[src/rtl/pc_sequencer_if.sv]
// Fetch request channel between the PC sequencer (master) and the I-cache (slave).
// The request is held stable while fetch_valid is high and fetch_ready is low.
interface pc_sequencer_if #(
  parameter int WIDTH = 32
);
  logic             fetch_valid;
  logic             fetch_ready;
  logic [WIDTH-1:0] fetch_pc;

  modport master (
    output fetch_valid,
    output fetch_pc,
    input  fetch_ready
  );

  modport slave (
    input  fetch_valid,
    input  fetch_pc,
    output fetch_ready
  );
endinterface

[src/rtl/pc_sequencer.sv]
// Fetch program counter sequencer: sequential fetch-group advance, prioritised redirects
// (exception > ERET > branch), one-cycle fetch-queue flush, and a WAIT-driven halt state.
module pc_sequencer #(
  parameter int               WIDTH       = 32,
  parameter logic [WIDTH-1:0] RESET_PC    = 32'h0000_3000,
  parameter logic [WIDTH-1:0] EXC_VECTOR  = 32'h0000_4180,
  parameter int               FETCH_WIDTH = 2
) (
  input  logic                clk,
  input  logic                rst,
  pc_sequencer_if.master      fetch,
  input  logic                br_valid,
  input  logic [WIDTH-1:0]    br_target,
  input  logic                eret_valid,
  input  logic [WIDTH-1:0]    eret_target,
  input  logic                exc_valid,
  input  logic                halt_req,
  output logic                flush,
  output logic                misalign,
  output logic                halted
);

  localparam logic [WIDTH-1:0] STEP       = WIDTH'(4 * FETCH_WIDTH);
  localparam logic [WIDTH-1:0] ALIGN_MASK = ~(STEP - WIDTH'(1));

  typedef enum logic [1:0] {
    S_BOOT,
    S_RUN,
    S_FLUSH,
    S_HALTED
  } state_e;

  state_e           state_q, state_d;
  logic [WIDTH-1:0] fetch_pc_q, fetch_pc_d;
  logic             fetch_valid_q, fetch_valid_d;
  logic             flush_q, flush_d;
  logic             misalign_q, misalign_d;
  logic             halted_q, halted_d;

  logic             redirect;
  logic             redir_exc;
  logic [WIDTH-1:0] redir_tgt;
  logic             handshake;

  assign fetch.fetch_valid = fetch_valid_q;
  assign fetch.fetch_pc    = fetch_pc_q;
  assign flush             = flush_q;
  assign misalign          = misalign_q;
  assign halted            = halted_q;

  assign handshake = fetch_valid_q && fetch.fetch_ready;

  // Redirect arbitration; BOOT ignores everything and HALTED only listens to exceptions.
  // NOTE: every variable assigned in an always_comb gets a default first so no latch is inferred.
  always_comb begin
    redirect  = 1'b0;
    redir_exc = 1'b0;
    redir_tgt = '0;
    if (state_q != S_BOOT) begin
      if (exc_valid) begin
        redirect  = 1'b1;
        redir_exc = 1'b1;
        redir_tgt = EXC_VECTOR;
      end else if (state_q != S_HALTED && eret_valid) begin
        redirect  = 1'b1;
        redir_tgt = eret_target;
      end else if (state_q != S_HALTED && br_valid) begin
        redirect  = 1'b1;
        redir_tgt = br_target;
      end
    end
  end

  // State register and registered outputs.
  // NOTE: sequential state uses non-blocking assignments so every flop samples pre-edge values.
  always_ff @(posedge clk or posedge rst) begin
    if (rst) begin
      state_q       <= S_BOOT;
      fetch_pc_q    <= RESET_PC;
      fetch_valid_q <= 1'b0;
      flush_q       <= 1'b0;
      misalign_q    <= 1'b0;
      halted_q      <= 1'b0;
    end else begin
      state_q       <= state_d;
      fetch_pc_q    <= fetch_pc_d;
      fetch_valid_q <= fetch_valid_d;
      flush_q       <= flush_d;
      misalign_q    <= misalign_d;
      halted_q      <= halted_d;
    end
  end

  // Next-state logic; a redirect always beats a same-cycle halt request.
  always_comb begin
    state_d = state_q;
    unique case (state_q)
      S_BOOT:   state_d = S_RUN;
      S_RUN: begin
        if (redirect)      state_d = S_FLUSH;
        else if (halt_req) state_d = S_HALTED;
      end
      S_FLUSH:  state_d = redirect ? S_FLUSH : S_RUN;
      S_HALTED: if (redirect) state_d = S_FLUSH;
      default:  state_d = S_BOOT;
    endcase
  end

  // Output and PC datapath; outputs are the registered image of the next state.
  always_comb begin
    fetch_pc_d    = fetch_pc_q;
    fetch_valid_d = (state_d == S_RUN);
    flush_d       = (state_d == S_FLUSH);
    halted_d      = (state_d == S_HALTED);
    misalign_d    = redirect && !redir_exc && (redir_tgt[1:0] != 2'b00);
    if (redirect) begin
      fetch_pc_d = {redir_tgt[WIDTH-1:2], 2'b00};
    end else if (state_q == S_RUN && handshake && !halt_req) begin
      fetch_pc_d = (fetch_pc_q & ALIGN_MASK) + STEP;
    end
  end

endmodule

[src/flat_wrapper.sv]
// flat-port wrapper written by rule: the top's interface ports become plain ports
module pc_sequencer_flat 
#(
  parameter int               WIDTH       = 32,
  parameter logic [WIDTH-1:0] RESET_PC    = 32'h0000_3000,
  parameter logic [WIDTH-1:0] EXC_VECTOR  = 32'h0000_4180,
  parameter int               FETCH_WIDTH = 2
)
  (clk, rst, br_valid, br_target, eret_valid, eret_target, exc_valid, halt_req, flush, misalign, halted, fetch_fetch_valid, fetch_fetch_pc, fetch_fetch_ready);
  pc_sequencer_if #(.WIDTH(WIDTH)) fetch_i ();
  input  logic clk;
  input  logic rst;
  input  logic br_valid;
  input  logic [WIDTH-1:0] br_target;
  input  logic eret_valid;
  input  logic [WIDTH-1:0] eret_target;
  input  logic exc_valid;
  input  logic halt_req;
  output logic flush;
  output logic misalign;
  output logic halted;
  output wire logic [$bits(fetch_i.fetch_valid)-1:0] fetch_fetch_valid;
  output wire logic [$bits(fetch_i.fetch_pc)-1:0] fetch_fetch_pc;
  input wire logic [$bits(fetch_i.fetch_ready)-1:0] fetch_fetch_ready;
  assign fetch_fetch_valid = fetch_i.fetch_valid;
  assign fetch_fetch_pc = fetch_i.fetch_pc;
  assign fetch_i.fetch_ready = fetch_fetch_ready;
  pc_sequencer #(.WIDTH(WIDTH), .RESET_PC(RESET_PC), .EXC_VECTOR(EXC_VECTOR), .FETCH_WIDTH(FETCH_WIDTH)) u_core (.clk(clk), .rst(rst), .fetch(fetch_i), .br_valid(br_valid), .br_target(br_target), .eret_valid(eret_valid), .eret_target(eret_target), .exc_valid(exc_valid), .halt_req(halt_req), .flush(flush), .misalign(misalign), .halted(halted));
endmodule
[config.mk]
export PLATFORM = ihp-sg13g2
export DESIGN_NAME = pc_sequencer_flat
export DESIGN_NICKNAME = d
export VERILOG_FILES = /design/src/rtl/pc_sequencer_if.sv /design/src/rtl/pc_sequencer.sv /design/src/flat_wrapper.sv
export SDC_FILE = /design/constraint.sdc
export NUM_CORES = 1
export LEC_CHECK = 0
export ABC_AREA = 1
export BUFFER_PORTS_ARGS = -buffer_cell sg13g2_buf_4
export CAP_MARGIN = 5
export CORE_MARGIN = 25
export CORE_UTILIZATION = 51
export CTS_BUF_LIST = sg13g2_buf_2
export CTS_CLUSTER_DIAMETER = 200
export DETAILED_ROUTE_END_ITERATION = 10
export PLACE_DENSITY = 0.83
export SETUP_SLACK_MARGIN = 0.02
export SKIP_CTS_REPAIR_TIMING = 1
export SLEW_MARGIN = 20
export SYNTH_ARGS = -nofsm -noshare
export SYNTH_HDL_FRONTEND = slang
export SYNTH_SLANG_ARGS = --single-unit
export TNS_END_PERCENT = 20
[constraint.sdc]
create_clock -name clk -period 2.9 [get_ports clk]
set_clock_uncertainty 0.1 [all_clocks]
set_input_delay 0.145 -clock clk [delete_from_list [all_inputs] [get_ports clk]]
set_output_delay 0.145 -clock clk [all_outputs]
set_load 0.01 [all_outputs]
[ihp-sg13g2_excerpts/config.mk]
# From ihp-sg13g2/config.mk (excerpt)
# A value set with ?= is a default, which the design's own settings replace.
export DONT_USE_CELLS += \
sg13g2_lgcp_1 \
sg13g2_sighold \
sg13g2_slgcp_1 \
sg13g2_dfrbp_2
export IO_PLACER_V ?= Metal2
export IO_PLACER_H ?= Metal3
export MIN_ROUTING_LAYER    ?= Metal2
export MAX_ROUTING_LAYER    ?= Metal5
[ihp-sg13g2_excerpts/tech.lef]
# From ihp-sg13g2/lef/sg13g2_tech.lef (excerpt)
LAYER Metal1
  TYPE ROUTING ;
  DIRECTION HORIZONTAL ;
  PITCH 0.42 ;
  WIDTH 0.16 ;
END Metal1
LAYER Metal2
  TYPE ROUTING ;
  DIRECTION VERTICAL ;
  PITCH 0.48 ;
  WIDTH 0.20 ;
END Metal2
LAYER Metal3
  TYPE ROUTING ;
  DIRECTION HORIZONTAL ;
  PITCH 0.42 ;
  WIDTH 0.20 ;
END Metal3
LAYER Metal4
  TYPE ROUTING ;
  DIRECTION VERTICAL ;
  PITCH 0.48 ;
  WIDTH 0.20 ;
END Metal4
LAYER Metal5
  TYPE ROUTING ;
  DIRECTION HORIZONTAL ;
  PITCH 0.42 ;
  WIDTH 0.20 ;
END Metal5
# From ihp-sg13g2/lef/sg13g2_stdcell.lef (excerpt)
SITE CoreSite
  CLASS CORE ;
  SIZE 0.48 BY 3.78 ;
END CoreSite
[ihp-sg13g2_excerpts/setRC.tcl]
# From ihp-sg13g2/setRC.tcl (excerpt)
# Resistance in kohm and capacitance in pF, per um of wire. Final timing uses extracted values instead.
set_layer_rc -layer Metal2 -resistance 2.53519E-03 -capacitance 1.69121E-04
set_layer_rc -layer Metal3 -resistance 1.54329E-03 -capacitance 1.82832E-04
set_layer_rc -layer Metal4 -resistance 6.31424E-04 -capacitance 1.66454E-04
set_layer_rc -layer Metal5 -resistance 6.84051E-04 -capacitance 8.57431E-05
set_wire_rc -signal -resistance 2.07259E-03 -capacitance 1.73072E-04
set_wire_rc -clock -resistance 2.48603E-03 -capacitance 1.44812E-04
[ihp-sg13g2_excerpts/cells.lib]
/* Excerpt of the cell library that the flow read, with its values unchanged. It holds, for a
   selection of cell families, the type with the most instances after synthesis of the first run. It
   also covers part of the worst setup path after synthesis of the first run. Delay tables are given
   for some arcs of that path. Further tables are examples, with their first few index points only.
   Other cells, attributes and tables are omitted. */
/* ihp-sg13g2/lib/sg13g2_stdcell_typ_1p20V_25C.lib */
library (sg13g2_stdcell_typ_1p20V_25C) {
  delay_model : table_lookup;
  capacitive_load_unit (1,pf);
  leakage_power_unit : "1pW";
  time_unit : "1ns";
  voltage_unit : "1V";
  input_threshold_pct_fall : 50;
  input_threshold_pct_rise : 50;
  nom_temperature : 25;
  nom_voltage : 1.2;
  output_threshold_pct_fall : 50;
  output_threshold_pct_rise : 50;
  slew_lower_threshold_pct_fall : 20;
  slew_lower_threshold_pct_rise : 20;
  slew_upper_threshold_pct_fall : 80;
  slew_upper_threshold_pct_rise : 80;
  operating_conditions (sg13g2_stdcell_typ_1p20V_25C) {
    process : 1;
    temperature : 25;
    voltage : 1.2;
  }
  power_lut_template (POWER_7x7ds1) {
    variable_1 : input_transition_time;
    variable_2 : total_output_net_capacitance;
  }
  lu_table_template (TIMING_DELAY_7x7ds1) {
    variable_1 : input_net_transition;
    variable_2 : total_output_net_capacitance;
  }
  power_lut_template (passive_POWER_7x1ds1) {
    variable_1 : input_transition_time;
  }
  cell (sg13g2_a22oi_1) {
    area : 10.8486;
    cell_leakage_power : 138.865;
    pin (Y) {
      direction : "output";
      function : "!((A1*A2)+(B1*B2))";
      internal_power () {
        related_pin : "B2";
        rise_power (POWER_7x7ds1) {
          index_1 ("0.0186, 0.0966");
          index_2 ("0.001, 0.0234, 0.039");
          values ( \
            "0.00281697, 0.00308297, 0.00307013", \
            "0.0025287, 0.00283682, 0.00290259" \
          );
        }
      }
    }
    pin (A1) {
      direction : "input";
      capacitance : 0.00310361;
    }
    pin (A2) {
      direction : "input";
      capacitance : 0.00309569;
    }
    pin (B1) {
      direction : "input";
      capacitance : 0.00303787;
    }
    pin (B2) {
      direction : "input";
      capacitance : 0.00301539;
    }
  }
  cell (sg13g2_dfrbpq_1) {
    area : 48.9888;
    cell_leakage_power : 510.516;
    pin (Q) {
      direction : "output";
      function : "IQ";
      timing () {
        related_pin : "CLK";
        timing_sense : non_unate;
        timing_type : rising_edge;
        cell_rise (TIMING_DELAY_7x7ds1) {
          index_1 ("0.0186, 0.0966, 0.174, 0.3294, 0.6408, 1.263, 2.5074");
          index_2 ("0.001, 0.0234, 0.039, 0.0648, 0.108, 0.18, 0.3");
          values ( \
            "0.156312, 0.221556, 0.264872, 0.336742, 0.456284, 0.655461, 0.98727", \
            "0.193883, 0.259702, 0.303134, 0.374646, 0.494267, 0.693571, 1.02603", \
            "0.219552, 0.28525, 0.328671, 0.400172, 0.519756, 0.718981, 1.05283", \
            "0.258003, 0.323679, 0.367198, 0.438686, 0.558207, 0.75734, 1.0894", \
            "0.313349, 0.378983, 0.422406, 0.494019, 0.613563, 0.812697, 1.14462", \
            "0.389671, 0.455303, 0.498808, 0.570266, 0.689911, 0.889149, 1.22102", \
            "0.492522, 0.55849, 0.601935, 0.673454, 0.793027, 0.992345, 1.32417" \
          );
        }
      }
    }
    pin (CLK) {
      direction : "input";
      capacitance : 0.00276968;
      internal_power () {
        rise_power (passive_POWER_7x1ds1) {
          index_1 ("0.0186, 0.0966, 0.174");
          values ( \
            "0.0110468, 0.0106605, 0.0106869" \
          );
        }
      }
    }
    pin (D) {
      direction : "input";
      capacitance : 0.00141962;
    }
    pin (RESET_B) {
      direction : "input";
      capacitance : 0.00508666;
    }
    ff (IQ,IQN) {
      clear : "RESET_B'";
      clocked_on : "CLK";
      next_state : "D";
    }
  }
  cell (sg13g2_inv_1) {
    area : 5.4432;
    cell_leakage_power : 63.0032;
    pin (Y) {
      direction : "output";
      function : "!(A)";
    }
    pin (A) {
      direction : "input";
      capacitance : 0.00286745;
    }
  }
  cell (sg13g2_nand2b_1) {
    area : 9.072;
    pin (Y) {
      direction : "output";
      function : "!(!A_N*B)";
      timing () {
        related_pin : "B";
        timing_sense : negative_unate;
        timing_type : combinational;
        cell_fall (TIMING_DELAY_7x7ds1) {
          index_1 ("0.0186, 0.0966, 0.174, 0.3294, 0.6408, 1.263, 2.5074");
          index_2 ("0.001, 0.0234, 0.039, 0.0648, 0.108, 0.18, 0.3");
          values ( \
            "0.0378554, 0.132506, 0.196462, 0.302053, 0.478916, 0.773413, 1.26427", \
            "0.0611691, 0.167966, 0.232847, 0.338875, 0.515902, 0.81089, 1.30158", \
            "0.0754259, 0.198831, 0.266945, 0.37446, 0.551809, 0.846785, 1.33795", \
            "0.0940075, 0.24977, 0.326231, 0.441276, 0.622631, 0.918241, 1.40941", \
            "0.118875, 0.329258, 0.423382, 0.556032, 0.754215, 1.0608, 1.55492", \
            "0.15409, 0.447406, 0.570418, 0.737968, 0.97323, 1.31611, 1.83709", \
            "0.205912, 0.609021, 0.783527, 1.00924, 1.31097, 1.72908, 2.32408" \
          );
        }
      }
    }
    pin (A_N) {
      direction : "input";
      capacitance : 0.00224218;
    }
    pin (B) {
      direction : "input";
      capacitance : 0.00302537;
    }
  }
  cell (sg13g2_nor2_1) {
    area : 7.2576;
    cell_leakage_power : 82.9235;
    pin (Y) {
      direction : "output";
      function : "!(A+B)";
    }
    pin (A) {
      direction : "input";
      capacitance : 0.00304068;
    }
    pin (B) {
      direction : "input";
      capacitance : 0.00291906;
    }
  }
  cell (sg13g2_nor3_2) {
    area : 16.3296;
    pin (Y) {
      direction : "output";
      function : "!(A+B+C)";
      timing () {
        related_pin : "C";
        timing_sense : negative_unate;
        timing_type : combinational;
        cell_rise (TIMING_DELAY_7x7ds1) {
          index_1 ("0.0186, 0.0966, 0.174, 0.3294, 0.6408, 1.263, 2.5074");
          index_2 ("0.001, 0.0468, 0.078, 0.1296, 0.216, 0.36, 0.6");
          values ( \
            "0.0462979, 0.253526, 0.390759, 0.617562, 0.997037, 1.62928, 2.68308", \
            "0.0695274, 0.282839, 0.420789, 0.648393, 1.02916, 1.66096, 2.71514", \
            "0.0837911, 0.313448, 0.451341, 0.678827, 1.05892, 1.69223, 2.74592", \
            "0.103388, 0.372808, 0.514885, 0.74282, 1.1224, 1.75539, 2.80949", \
            "0.131708, 0.469908, 0.631673, 0.872589, 1.25616, 1.88833, 2.94145", \
            "0.171893, 0.606864, 0.806901, 1.08925, 1.50625, 2.1514, 3.20189", \
            "0.229713, 0.794729, 1.05377, 1.40776, 1.91268, 2.63493, 3.73142" \
          );
        }
      }
    }
    pin (A) {
      direction : "input";
      capacitance : 0.00575969;
    }
    pin (B) {
      direction : "input";
      capacitance : 0.0057518;
    }
    pin (C) {
      direction : "input";
      capacitance : 0.00557185;
    }
  }
}
== Word level (Yosys, flattened, before mapping) ==
Index checks and enable logic that the tools add are counted.

* Register bits: 38
* Bits of input ports: 71
* Output and inout bits: 36
* Word-level logic and storage cells: 44

* Add/sub/neg operators: 1
* Equality and inequality tests: 7
* Muxes and demuxes: 17
* Reductions and logical operators: 13

{| class="wikitable"
|+ Operators by type and width
! cell !! count
|-
| $mux 32 || 6
|-
| $add 32x4->32 const B || 1
|-
| $eq 2x2->1 const B || 4
|-
| $mux 2 || 4
|-
| $pmux 2 s4 || 1
|-
| $logic_and 1x1->1 || 7
|-
| $mux 1 || 6
|-
| $reduce_bool 2->1 || 3
|-
| $eq 2x1->1 const B || 2
|-
| $logic_not 1->1 || 2
|-
| $logic_not 2->1 || 1
|-
| $ne 2x2->1 const B || 1
|}

== Depth between registers and ports, before layout ==
Gate-level depths: netlist of the first run.

* Word-level depth: 9
* Mapped depth: 15
* Gate-level depth less buffers: 15

== Least setup slack after synthesis of the first run ==
No wires, ideal clock.

* Kind: flip-flop to flip-flop
* From: register u_core.fetch_pc_q[4], in the netlist u_core.fetch.fetch_pc[4]
* To: register u_core.fetch_pc_q[30], in the netlist u_core.fetch.fetch_pc[30]
* Arrival time: 1,819 ps
* Required time: 2,673 ps
* Slack: 854 ps
* Cell stages (with the launch flop): 15
* Buffers on the path: 0
* Cells stage by stage: dfrbpq_1 nand2_2 nor3_2 nand4_1 nor3_2 nand4_1 nor3_2 nand3_1 nor3_2 nand3_1 nor2_2 nand2b_1 nand2_1 nand3_1 a22oi_1

* Longest elaborated chain between the ends: 3

{| class="wikitable"
|+ RTL lines
! item !! RTL line !! source
|-
| start, declared || pc_sequencer.sv:34 || <nowiki>logic [WIDTH-1:0] fetch_pc_q, fetch_pc_d;</nowiki>
|-
| start signal, assigned || pc_sequencer.sv:86 || <nowiki>fetch_pc_q <= fetch_pc_d;</nowiki>
|-
| $add 32x4->32 || pc_sequencer.sv:119 || <nowiki>fetch_pc_d = (fetch_pc_q & ALIGN_MASK) + STEP;</nowiki>
|-
| $mux 32 || pc_sequencer.sv:118 || <nowiki>end else if (state_q == S_RUN && handshake && !halt_req) begin</nowiki>
|-
| $mux 32 || pc_sequencer.sv:116 || <nowiki>if (redirect) begin</nowiki>
|}

Every way passes these cells. The select of a mux whose other input is x is not followed.
A chain may end at the register's enable or synchronous reset.

== Worst setup path in the final report of the first run ==
Ends and elaborated chain as after synthesis.

== Cells and area after synthesis of the first run, for the excerpt's cell types ==
{| class="wikitable"
|+ Instances and area
! cell type !! count !! area of all instances (µm²)
|-
| nor2_1 || 59 || 428.2
|-
| inv_1 || 53 || 288.5
|-
| a22oi_1 || 49 || 531.6
|-
| dfrbpq_1 || 36 || 1,763.6
|-
| nor3_2 || 5 || 81.6
|-
| nand2b_1 || 5 || 45.4
|-
| other types (17) || 129 || 1,097.7
|-
| total || 336 || 4,236.6
|}

== Worst setup path after synthesis of the first run, arc by arc ==
No wires, ideal clock.

* Kind: flip-flop to flip-flop
* Launch clock arrival: 0.0000 ns

{| class="wikitable"
|+ Arcs
! cell type !! timing arc !! edges !! slew at the input (ns) !! fanout !! load capacitance (pF) !! cell delay (ns) !! output arrival (ns)
|-
| dfrbpq_1 || CLK->Q || rise->rise || 0.0000 || 3 || 0.0189 || 0.1993 || 0.1993
|-
| nand2_2 || B->Y || rise->fall || 0.0858 || 5 || 0.0177 || 0.0944 || 0.2937
|-
| nor3_2 || C->Y || fall->rise || 0.0734 || 3 || 0.0090 || 0.0994 || 0.3931
|-
| nand4_1 || A->Y || rise->fall || 0.0994 || 4 || 0.0140 || 0.1923 || 0.5854
|-
| nor3_2 || C->Y || fall->rise || 0.1918 || 2 || 0.0058 || 0.1107 || 0.6961
|-
| nand4_1 || A->Y || rise->fall || 0.0984 || 4 || 0.0136 || 0.1889 || 0.8850
|-
| nor3_2 || C->Y || fall->rise || 0.1880 || 3 || 0.0088 || 0.1251 || 1.0101
|-
| nand3_1 || A->Y || rise->fall || 0.1145 || 4 || 0.0142 || 0.1627 || 1.1728
|-
| nor3_2 || C->Y || fall->rise || 0.1486 || 3 || 0.0088 || 0.1171 || 1.2899
|-
| nand3_1 || A->Y || rise->fall || 0.1090 || 4 || 0.0166 || 0.1770 || 1.4669
|-
| nor2_2 || B->Y || fall->rise || 0.1655 || 4 || 0.0119 || 0.1085 || 1.5754
|-
| nand2b_1 || B->Y || rise->fall || 0.0906 || 2 || 0.0057 || 0.0816 || 1.6570
|-
| nand2_1 || A->Y || fall->rise || 0.0540 || 1 || 0.0029 || 0.0386 || 1.6956
|-
| nand3_1 || A->Y || rise->fall || 0.0295 || 1 || 0.0030 || 0.0595 || 1.7551
|-
| a22oi_1 || B2->Y || fall->rise || 0.0523 || 1 || 0.0014 || 0.0634 || 1.8185
|}

* Arrival time: 1.8185 ns
* Required time: 2.6729 ns
* Slack: 0.8544 ns

==> impl_metrics.env, run 1 <==
export IMPL_grt_usage_pct=8.32
export IMPL_arrival_ns=2.57
export IMPL_dieArea_um2=19900
export IMPL_critPathMaxFanout=5
export IMPL_cp_start_kind="flop"
export IMPL_numClockSinks=36
export IMPL_htree_levels=3
export IMPL_rows=23
export IMPL_hpwl_um=10300
export IMPL_endpoint_kind="flop"
export IMPL_clk_pin_slew_worst_paths_ns=0.06
export IMPL_route_antenna_remaining_nets=0
export IMPL_yosys_area_top_type="dfrbpq_1"
export IMPL_drv_fanout=0
export IMPL_cts_inserted_buffers=9
export IMPL_nFillCells=412
export IMPL_cts_buffer_depth=2
export IMPL_relSlewSlack_pct=86.1
export IMPL_synth_distinct_cells=23
export IMPL_power_density_nw_per_um2=374
export IMPL_hold_viol=0
export IMPL_min_path_type="in2reg"
export IMPL_antenna_cells=0
export IMPL_synth_main_ff_cell="dfrbpq_1"
export IMPL_grt_pass1_wl_um=18200
export IMPL_root_buffer="buf_2"
export IMPL_wire_per_inst_um=26.0
export IMPL_synth_most_common_cell="nor2_1"
export IMPL_slew_violations=0
export IMPL_synth_area_leaders="dfrbpq_1 42%, a22oi_1 13%, nor2_1 10%, inv_1 6.8%, nand2_1 6.2%"
export IMPL_ir_drop_v=0.00352
export IMPL_place_congestion=0.526
export IMPL_ys_warn_count=1
export IMPL_die_h_um=141
export IMPL_grt_ovfl_total=0
export IMPL_fin_crit_sh_pct=87.5
export IMPL_grt_pass1_vias=2638
export IMPL_tap_cell_count=0
export IMPL_drive_above_1_share_pct=26.2
export IMPL_vias=2689
export IMPL_grt_max_degree=9
export IMPL_drtPass1Iterations=4
export IMPL_wl_metal2_um=6990
export IMPL_syn_avg_cell_area_um2=12.6
export IMPL_worst_pin_slew_ns=0.349
export IMPL_synth_seq_area_share_pct=41.6
export IMPL_drcViolationCount=0
export IMPL_start_util_pct=53.7
export IMPL_nNetsFinal=531
export IMPL_metal3_length_um=4680
export IMPL_die_w_um=141
export IMPL_clk_latency_ns=0.26
export IMPL_wl_metal4_um=360
export IMPL_finalCriticalPeriod_ns=2.54
export IMPL_crit_type="reg2reg"
export IMPL_setup_ws_ns=0.362
export IMPL_synth_top_cell_area_share_pct=41.6
export IMPL_area_growth_pct=39.3
export IMPL_finalSetupViolCount=0
export IMPL_ff2ff_setup_slack_ns=0.36
export IMPL_via_per_inst=5.82
export IMPL_rsz0062_at_grt="false"
export IMPL_synth_common_cells="59 x nor2_1, 53 x inv_1, 49 x a22oi_1, 36 x dfrbpq_1, 36 x nand2_1"
export IMPL_ioPinCount=107
export IMPL_fmax_ghz=0.394
export IMPL_drt_initial_drc_count=292
export IMPL_top_layer="Metal4"
export IMPL_synth_cells=336
export IMPL_core_um2=7890
export IMPL_post_place_ws_ns=0.475
export IMPL_p_leak_nw=159
export IMPL_io_buffers=104
export IMPL_cts_tree="built"
export IMPL_wl_um=12000
export IMPL_crit_required_ns=2.93
export IMPL_synth_seq_cells=36
export IMPL_antenna_found_initial=0
export IMPL_fin_tns_setup_ns=0
export IMPL_cap_violations=0
export IMPL_syn_cell_area_um2=4240
export IMPL_status="complete, no violations"
==> per-layer routing <==
layer / up-vias / GRT usage (%)
Metal5: - / 0
Metal4: 0 / 0
Metal3: 73 / 11.4
Metal2: 1222 / 23.3
Metal1: 1394 / -
==> placed cells by master (no fill, tap or decap), drive strengths merged <==
cell type,n
nor3,11
or2,4
a21oi,16
tielo,2
a21o,1
and2,2
inv,58
a22oi,49
nand2b,5
nand4,3
nand3,23
o21ai,15
dfrbpq,36
nor2,60
buf,139
nand2,37
a221oi,1
==> sequential cells by signal, summed over array words and instances (netlist names) <==
name / cells
u_core.fetch.fetch_pc: 30
u_core.fetch.fetch_valid: 1
u_core.halted: 1
u_core.flush: 1
u_core.state_q: 2
u_core.misalign: 1
==> per-stage QoR <==
step | util [%] | instance area (µm²) | cells | hold WS (ns) | power (mW)
floorplan | - | 4250 | 337 | 0.187 | 1.58
global placement | 73.6 | 5800 | 449 | 0.182 | 2.02
detailed placement | 73.6 | 5800 | 449 | 0.193 | 2.04
CTS | 74.9 | 5910 | 462 | 0.0201 | 2.22
global route | 74.9 | 5910 | 462 | 0.0157 | 2.36
finish | 74.9 | 5910 | 462 | 0.0303 | 2.21
==> layout make-up <==
cell class,instances,area (µm²),share of cell area [%]
inverters,54,296,5.01
flip-flops and latches,36,1760,29.9
clock buffers,9,81.6,1.38
clock inverters,4,21.8,0.369
tie cells,2,14.5,0.246
multi-input cells,227,2030,34.4
repair buffers,130,1700,28.8
==> path summary, 6_finish.rpt <==
kind / from / to / cells past startpoint
worst min register to register: u_core.fetch.fetch_pc[2]$_DFFE_PP0P_ / u_core.fetch.fetch_pc[2]$_DFFE_PP0P_ / 2
worst max-delay path: u_core.fetch.fetch_pc[4]$_DFFE_PP0P_ / u_core.fetch.fetch_pc[30]$_DFFE_PP0P_ / 14
max in group asynchronous: rst / u_core.fetch.fetch_pc[16]$_DFFE_PP0P_ / 4
worst max register to register: u_core.fetch.fetch_pc[4]$_DFFE_PP0P_ / u_core.fetch.fetch_pc[30]$_DFFE_PP0P_ / 14
min in group asynchronous: rst / u_core.fetch.fetch_pc[30]$_DFFE_PP0P_ / 2
worst min-delay path: br_target[2] / u_core.fetch.fetch_pc[2]$_DFFE_PP0P_ / 3
==> critical path, stage by stage, from the launching register on <==
cell and delay, ns:
dfrbpq_1 0.22, nand2_2 0.10, nor3_2 0.13, nand4_1 0.29, nor3_2 0.15, nand4_1 0.24, nor3_2 0.16, nand3_1 0.20
nor3_2 0.15, nand3_1 0.22, nor2_2 0.13, nand2b_1 0.12, nand2_1 0.05, nand3_1 0.08, a22oi_1 0.08
==> report_power, final <==
part | switching (mW) | total [mW] | internal [mW]
clock | 0.116 | 0.182 | 0.0652
sequential | 0.0976 | 1.07 | 0.970
combinational | 0.528 | 0.961 | 0.433
==> logic make-up (layout without fill, tap and decap cells) <==
family / after synthesis / in the layout / synth area share, %
other: 1 / 2 / 0.171
AO/OA/AOI/OAI: 82 / 82 / 19.8
buffers and inverters: 72 / 197 / 10.3
AND/OR/NAND/NOR: 145 / 145 / 28.1
flip-flops: 36 / 36 / 41.6
(Power assumes the default switching activity.)
==> run 2: changes to the inputs <==
Settings changed: RECOVER_POWER set to 50.
==> impl_metrics.env, run 2 (synthesis gave the netlist of run 1 again) <==
export IMPL_status="complete, no violations"
export IMPL_wl_um=12100
export IMPL_grt_usage_pct=8.32
export IMPL_die_w_um=141
export IMPL_tap_cell_count=0
export IMPL_power_total_mw=2.11
export IMPL_nNetsFinal=531
export IMPL_route_antenna_remaining_nets=0
export IMPL_arrival_ns=2.50
export IMPL_crit_required_ns=2.92
export IMPL_drv_fanout=0
export IMPL_p_sw_share_pct=34.5
export IMPL_grt_ovfl_total=0
export IMPL_area_growth_pct=35.7
export IMPL_whs_endpoint="u_core.fetch.fetch_pc[2]$_DFFE_PP0P_"
export IMPL_multi_input_comb_area_um2=2030
export IMPL_io_buffers=104
export IMPL_layout_common_cells="71 x buf_4, 59 x nor2_1, 57 x inv_1"
export IMPL_pwr_share_clk_pct=8.5
export IMPL_p_int_mw=1.38
export IMPL_holdPathStages=3
export IMPL_endpoint_kind="flop"
export IMPL_ioPinCount=107
export IMPL_crit_path_cell_trace="nand2_2 > nor3_2 > nand4_1 > nor3_2 > nand4_1 > nor3_2 > nand3_1 > nor3_2 > nand3_1 > nor2_2 > nand2b_1 > nand2_1 > nand3_1 > a22oi_1"
export IMPL_fin_tns_setup_ns=0
export IMPL_fin_crit_sh_pct=85.5
export IMPL_crit_family="simple AND/OR/NAND/NOR gates"
export IMPL_nFillCells=427
export IMPL_switchingPower_uw=726
export IMPL_place_congestion=0.526
export IMPL_drt_initial_drc_count=272
export IMPL_setup_ws_ns=0.421
export IMPL_cp_start_kind="flop"
export IMPL_cts_tree="built"
export IMPL_cpMaxStageDelayCell="nand4_1"
export IMPL_grt_pass1_vias=2638
export IMPL_crit_type="reg2reg"
export IMPL_p_comb_share_pct=41.4
export IMPL_crit_path_frequent_cell="nor3_2"
export IMPL_critPathBufInv=0
export IMPL_hold_viol=0
export IMPL_relSlewSlack_pct=86.6
export IMPL_vias=2662
export IMPL_core_um2=7890
export IMPL_ff2ff_setup_slack_ns=0.42
export IMPL_rsz0062_at_grt="false"
export IMPL_worst_pin_slew_ns=0.336
export IMPL_root_buffer="buf_2"
export IMPL_seq_power_share_pct=50.1
export IMPL_finalSetupViolCount=0
export IMPL_die_h_um=141
export IMPL_slew_violations=0
export IMPL_finalCriticalPeriod_ns=2.48
export IMPL_cts_inserted_buffers=9
export IMPL_post_place_ws_ns=0.475
export IMPL_cts_buffer_depth=2
export IMPL_holdWs_ns=0.0419
export IMPL_mostFrequentLayoutCell="buf_4"
export IMPL_antenna_found_initial=0
export IMPL_crit_cells=14
export IMPL_grt_max_degree=9
export IMPL_timing_rr_end="u_core.fetch.fetch_pc[30]$_DFFE_PP0P_"
export IMPL_cap_violations=0
export IMPL_r2r_start="u_core.fetch.fetch_pc[4]$_DFFE_PP0P_"
export IMPL_grt_pass1_wl_um=18200
export IMPL_worstRegToRegCells=14
export IMPL_power_density_nw_per_um2=366
export IMPL_fmax_ghz=0.403
export IMPL_drtPass1Iterations=4
export IMPL_clk_pin_slew_worst_paths_ns=0.06
export IMPL_ir_drop_v=0.00412
export IMPL_ff_latch_area_um2=1760
export IMPL_drcViolationCount=0
export IMPL_clk_latency_ns=0.24
export IMPL_p_leak_nw=161
export IMPL_hpwl_um=10300
export IMPL_min_path_type="in2reg"
export IMPL_via_per_inst=5.76
export IMPL_wire_per_inst_um=26.1
export IMPL_htree_levels=3
export IMPL_largest_register_ffs=30
export IMPL_critPathMaxFanout=5
export IMPL_start_util_pct=53.7
export IMPL_antenna_cells=0
export IMPL_numClockSinks=36
export IMPL_min_from="br_target[2]"
export IMPL_rows=23
export IMPL_max_stage_delay_ns=0.28
export IMPL_drive_above_1_share_pct=19.0
export IMPL_dieArea_um2=19900
-- run 2: cell count changes in the layout (fill, tap and decap cells not counted) --
cell | previous run | this run
buf_1 | 26 | 47
dlygate4sd2_1 | 0 | 12
buf_4 | 104 | 71
-- run 2: cell type report --
cell class              count  area share (%)
tie cells                   2           0.252
inverters                  54            5.14
clock buffers               9            1.42
repair buffers            130            26.9
flip-flops and latches     36            30.7
multi-input cells         227            35.3
clock inverters             4           0.378
-- run 2: worst max path at each step --
stage | startpoint | end
floorplan | u_core.fetch.fetch_pc[4]$_DFFE_PP0P_ | u_core.fetch.fetch_pc[30]$_DFFE_PP0P_
global placement | u_core.fetch.fetch_pc[4]$_DFFE_PP0P_ | u_core.fetch.fetch_pc[30]$_DFFE_PP0P_
detailed placement | u_core.fetch.fetch_pc[4]$_DFFE_PP0P_ | u_core.fetch.fetch_pc[30]$_DFFE_PP0P_
CTS | u_core.fetch.fetch_pc[4]$_DFFE_PP0P_ | u_core.fetch.fetch_pc[30]$_DFFE_PP0P_
global route | u_core.fetch.fetch_pc[4]$_DFFE_PP0P_ | u_core.fetch.fetch_pc[30]$_DFFE_PP0P_
finish | u_core.fetch.fetch_pc[4]$_DFFE_PP0P_ | u_core.fetch.fetch_pc[30]$_DFFE_PP0P_
-- run 2: per-stage QoR --
step           cells  utilization (%)  instance area (µm²)
2_1_floorplan    337                -                 4250
3_3_place_gp     449             73.6                 5800
3_5_place_dp     449             73.6                 5800
4_1_cts          462             74.9                 5910
5_1_grt          462             72.9                 5750
6_report         462             72.9                 5750
-- run 2: worst min-delay path, delay by kind of cell --
| kind | cells | cell delay (ns) |
|---|---|---|
| buf+inv | 1 | 0.06 |
| compound gates | 2 | 0.15 |
-- run 2: power groups by stage --
stage                     Sequential [mW]  Combinational, mW  Clock [mW]
after floorplan                      1.09              0.482           0
after global routing                 1.07              0.980       0.209
after detailed placement             1.08              0.963           0
after global placement               1.07              0.941           0
final                                1.06              0.872       0.179
after CTS                            1.07              0.967       0.184
-- run 2: routing by layer --
metal | share of wire, % | track usage [%] | vias up | routed length (µm)
Metal4 | 3.8 | 0 | 3 | 456
Metal2 | 57 | 23.3 | 1205 | 6900
Metal3 | 39 | 11.4 | 60 | 4660
Metal1 | - | - | 1394 | -
Metal5 | 0.32 | 0 | - | 38
==> run 3: changes to the inputs <==
Settings changed: CTS_CLUSTER_SIZE set to 8.
Clock period 2.9 ns to 2.6 ns, I/O delays scaled along.
==> impl_metrics.env, run 3 (synthesis gave the netlist of run 1 again) <==
export IMPL_status="complete, no violations"
export IMPL_drcViolationCount=0
export IMPL_metal3_length_um=4630
export IMPL_ir_drop_v=0.00482
export IMPL_grt_ovfl_total=0
export IMPL_p_sw_share_pct=34.1
export IMPL_wl_um=11800
export IMPL_slew_violations=0
export IMPL_placedCellCount=448
export IMPL_place_congestion=0.537
export IMPL_root_buffer="buf_2"
export IMPL_core_um2=7890
export IMPL_grt_pass1_vias=2621
export IMPL_cap_violations=0
export IMPL_clk_latency_ns=0.24
export IMPL_relSlewSlack_pct=87.8
export IMPL_cts_buffer_depth=2
export IMPL_wire_per_inst_um=25.3
export IMPL_grt_pass1_wl_um=17600
export IMPL_grt_max_degree=9
export IMPL_finalCriticalPeriod_ns=2.34
export IMPL_area_growth_pct=37.8
export IMPL_utilization_pct=74.1
export IMPL_drtPass1Iterations=4
export IMPL_cts_inserted_buffers=9
export IMPL_p_int_mw=1.56
export IMPL_mostFrequentLayoutCell="buf_4"
export IMPL_drive_above_1_share_pct=21.0
export IMPL_drt_initial_drc_count=152
export IMPL_power_density_nw_per_um2=406
export IMPL_fmax_ghz=0.427
export IMPL_crit_type="reg2reg"
export IMPL_fin_crit_sh_pct=90.1
export IMPL_die_h_um=141
export IMPL_antenna_found_initial=0
export IMPL_grt_usage_pct=7.97
export IMPL_start_util_pct=53.7
export IMPL_cts_tree="built"
export IMPL_cp_start_kind="flop"
export IMPL_layout_common_cells="79 x buf_4, 59 x nor2_1, 57 x inv_1"
export IMPL_numClockSinks=36
export IMPL_hold_viol=0
export IMPL_p_comb_share_pct=41.8
export IMPL_io_buffers=104
export IMPL_tap_cell_count=0
export IMPL_critPathMaxFanout=5
export IMPL_switchingPower_uw=808
export IMPL_seq_power_share_pct=49.9
export IMPL_largest_register_ffs=30
export IMPL_route_antenna_remaining_nets=0
export IMPL_die_w_um=141
export IMPL_endpoint_kind="flop"
export IMPL_wl_metal4_um=286
export IMPL_wl_metal2_um=6890
export IMPL_worst_pin_slew_ns=0.305
export IMPL_p_leak_nw=159
export IMPL_hpwl_um=10000
export IMPL_clk_pin_slew_worst_paths_ns=0.06
export IMPL_rsz0062_at_grt="false"
export IMPL_ff2ff_setup_slack_ns=0.26
export IMPL_ioPinCount=107
export IMPL_final_cells=467
export IMPL_dieArea_um2=19900
export IMPL_finalSetupViolCount=0
export IMPL_pwr_share_clk_pct=8.4
export IMPL_via_per_inst=5.59
export IMPL_min_path_type="in2reg"
export IMPL_arrival_ns=2.36
export IMPL_crit_required_ns=2.62
export IMPL_rows=23
export IMPL_htree_levels=3
export IMPL_fin_tns_setup_ns=0
export IMPL_drv_fanout=0
export IMPL_vias=2611
export IMPL_antenna_cells=0
export IMPL_nNetsFinal=536
run 3: cell count changes in the layout (fill, tap and decap cells not counted), sizes merged:
cell / before / now
buf: 127 / 134
dlygate4sd2: 12 / 8
dlygate4sd3: 0 / 2
run 3: worst paths after layout:
check / startpoint / endpoint / depth (start not counted)
max reg2reg: u_core.fetch.fetch_pc[3]$_DFFE_PP0P_ / u_core.fetch.fetch_pc[31]$_DFFE_PP0P_ / 16
max: u_core.fetch.fetch_pc[3]$_DFFE_PP0P_ / u_core.fetch.fetch_pc[31]$_DFFE_PP0P_ / 16
min in group asynchronous: rst / u_core.fetch.fetch_pc[24]$_DFFE_PP0P_ / 2
max in group asynchronous: rst / u_core.misalign$_DFF_PP0_ / 4
min: exc_valid / u_core.halted$_DFF_PP0_ / 4
min reg2reg: u_core.fetch.fetch_pc[2]$_DFFE_PP0P_ / u_core.fetch.fetch_pc[2]$_DFFE_PP0P_ / 2
run 3: power by group through the flow:
stage                     Combinational, mW  Clock (mW)  Sequential, mW
after detailed placement               1.07           0            1.21
final                                 0.989       0.199            1.18
after CTS                              1.07       0.200            1.19
after global placement                 1.05           0            1.20
after global routing                   1.11       0.226            1.20
after floorplan                       0.538           0            1.22
run 3: cell type report:
| cell class | count | area (µm²) |
|---|---|---|
| fillers | 419 | 2050 |
| multi-input cells | 227 | 2030 |
| flip-flops and latches | 36 | 1760 |
| repair buffers | 135 | 1630 |
| inverters | 54 | 296 |
| clock buffers | 9 | 81.6 |
| clock inverters | 4 | 21.8 |
| tie cells | 2 | 14.5 |
run 3: layer usage:
| layer | share of wire (%) | up-vias | global-route usage [%] |
|---|---|---|---|
| Metal5 | 0 | - | 0 |
| Metal4 | 2.4 | 0 | 0.328 |
| Metal3 | 39 | 46 | 11.0 |
| Metal2 | 58 | 1159 | 21.9 |
| Metal1 | - | 1406 | - |
run 3: worst max-delay path, stage by stage, from the launching register on:
cell and delay [ns]:
dfrbpq_1 0.21, nand2_2 0.09, nor3_2 0.13, nand4_1 0.14
buf_2 0.12, nor3_2 0.09, nand4_1 0.22, nor3_2 0.16
nand3_1 0.20, nor3_2 0.14, nand3_1 0.11, buf_4 0.10
nor3_2 0.09, nand2_1 0.09, nand2_1 0.05, nand3_1 0.08
a21oi_1 0.08
run 3: per-stage QoR:
stage | area [µm²] | setup slack [ns] | power, mW | hold slack (ns)
2_1_floorplan | 4250 | 0.554 | 1.76 | 0.172
5_1_grt | 5840 | 0.0515 | 2.53 | 0.0112
4_1_cts | 5900 | 0.136 | 2.46 | 0.00790
3_5_place_dp | 5800 | 0.159 | 2.27 | 0.185
3_3_place_gp | 5800 | 0.349 | 2.24 | 0.183
6_report | 5840 | 0.259 | 2.37 | 0.0415
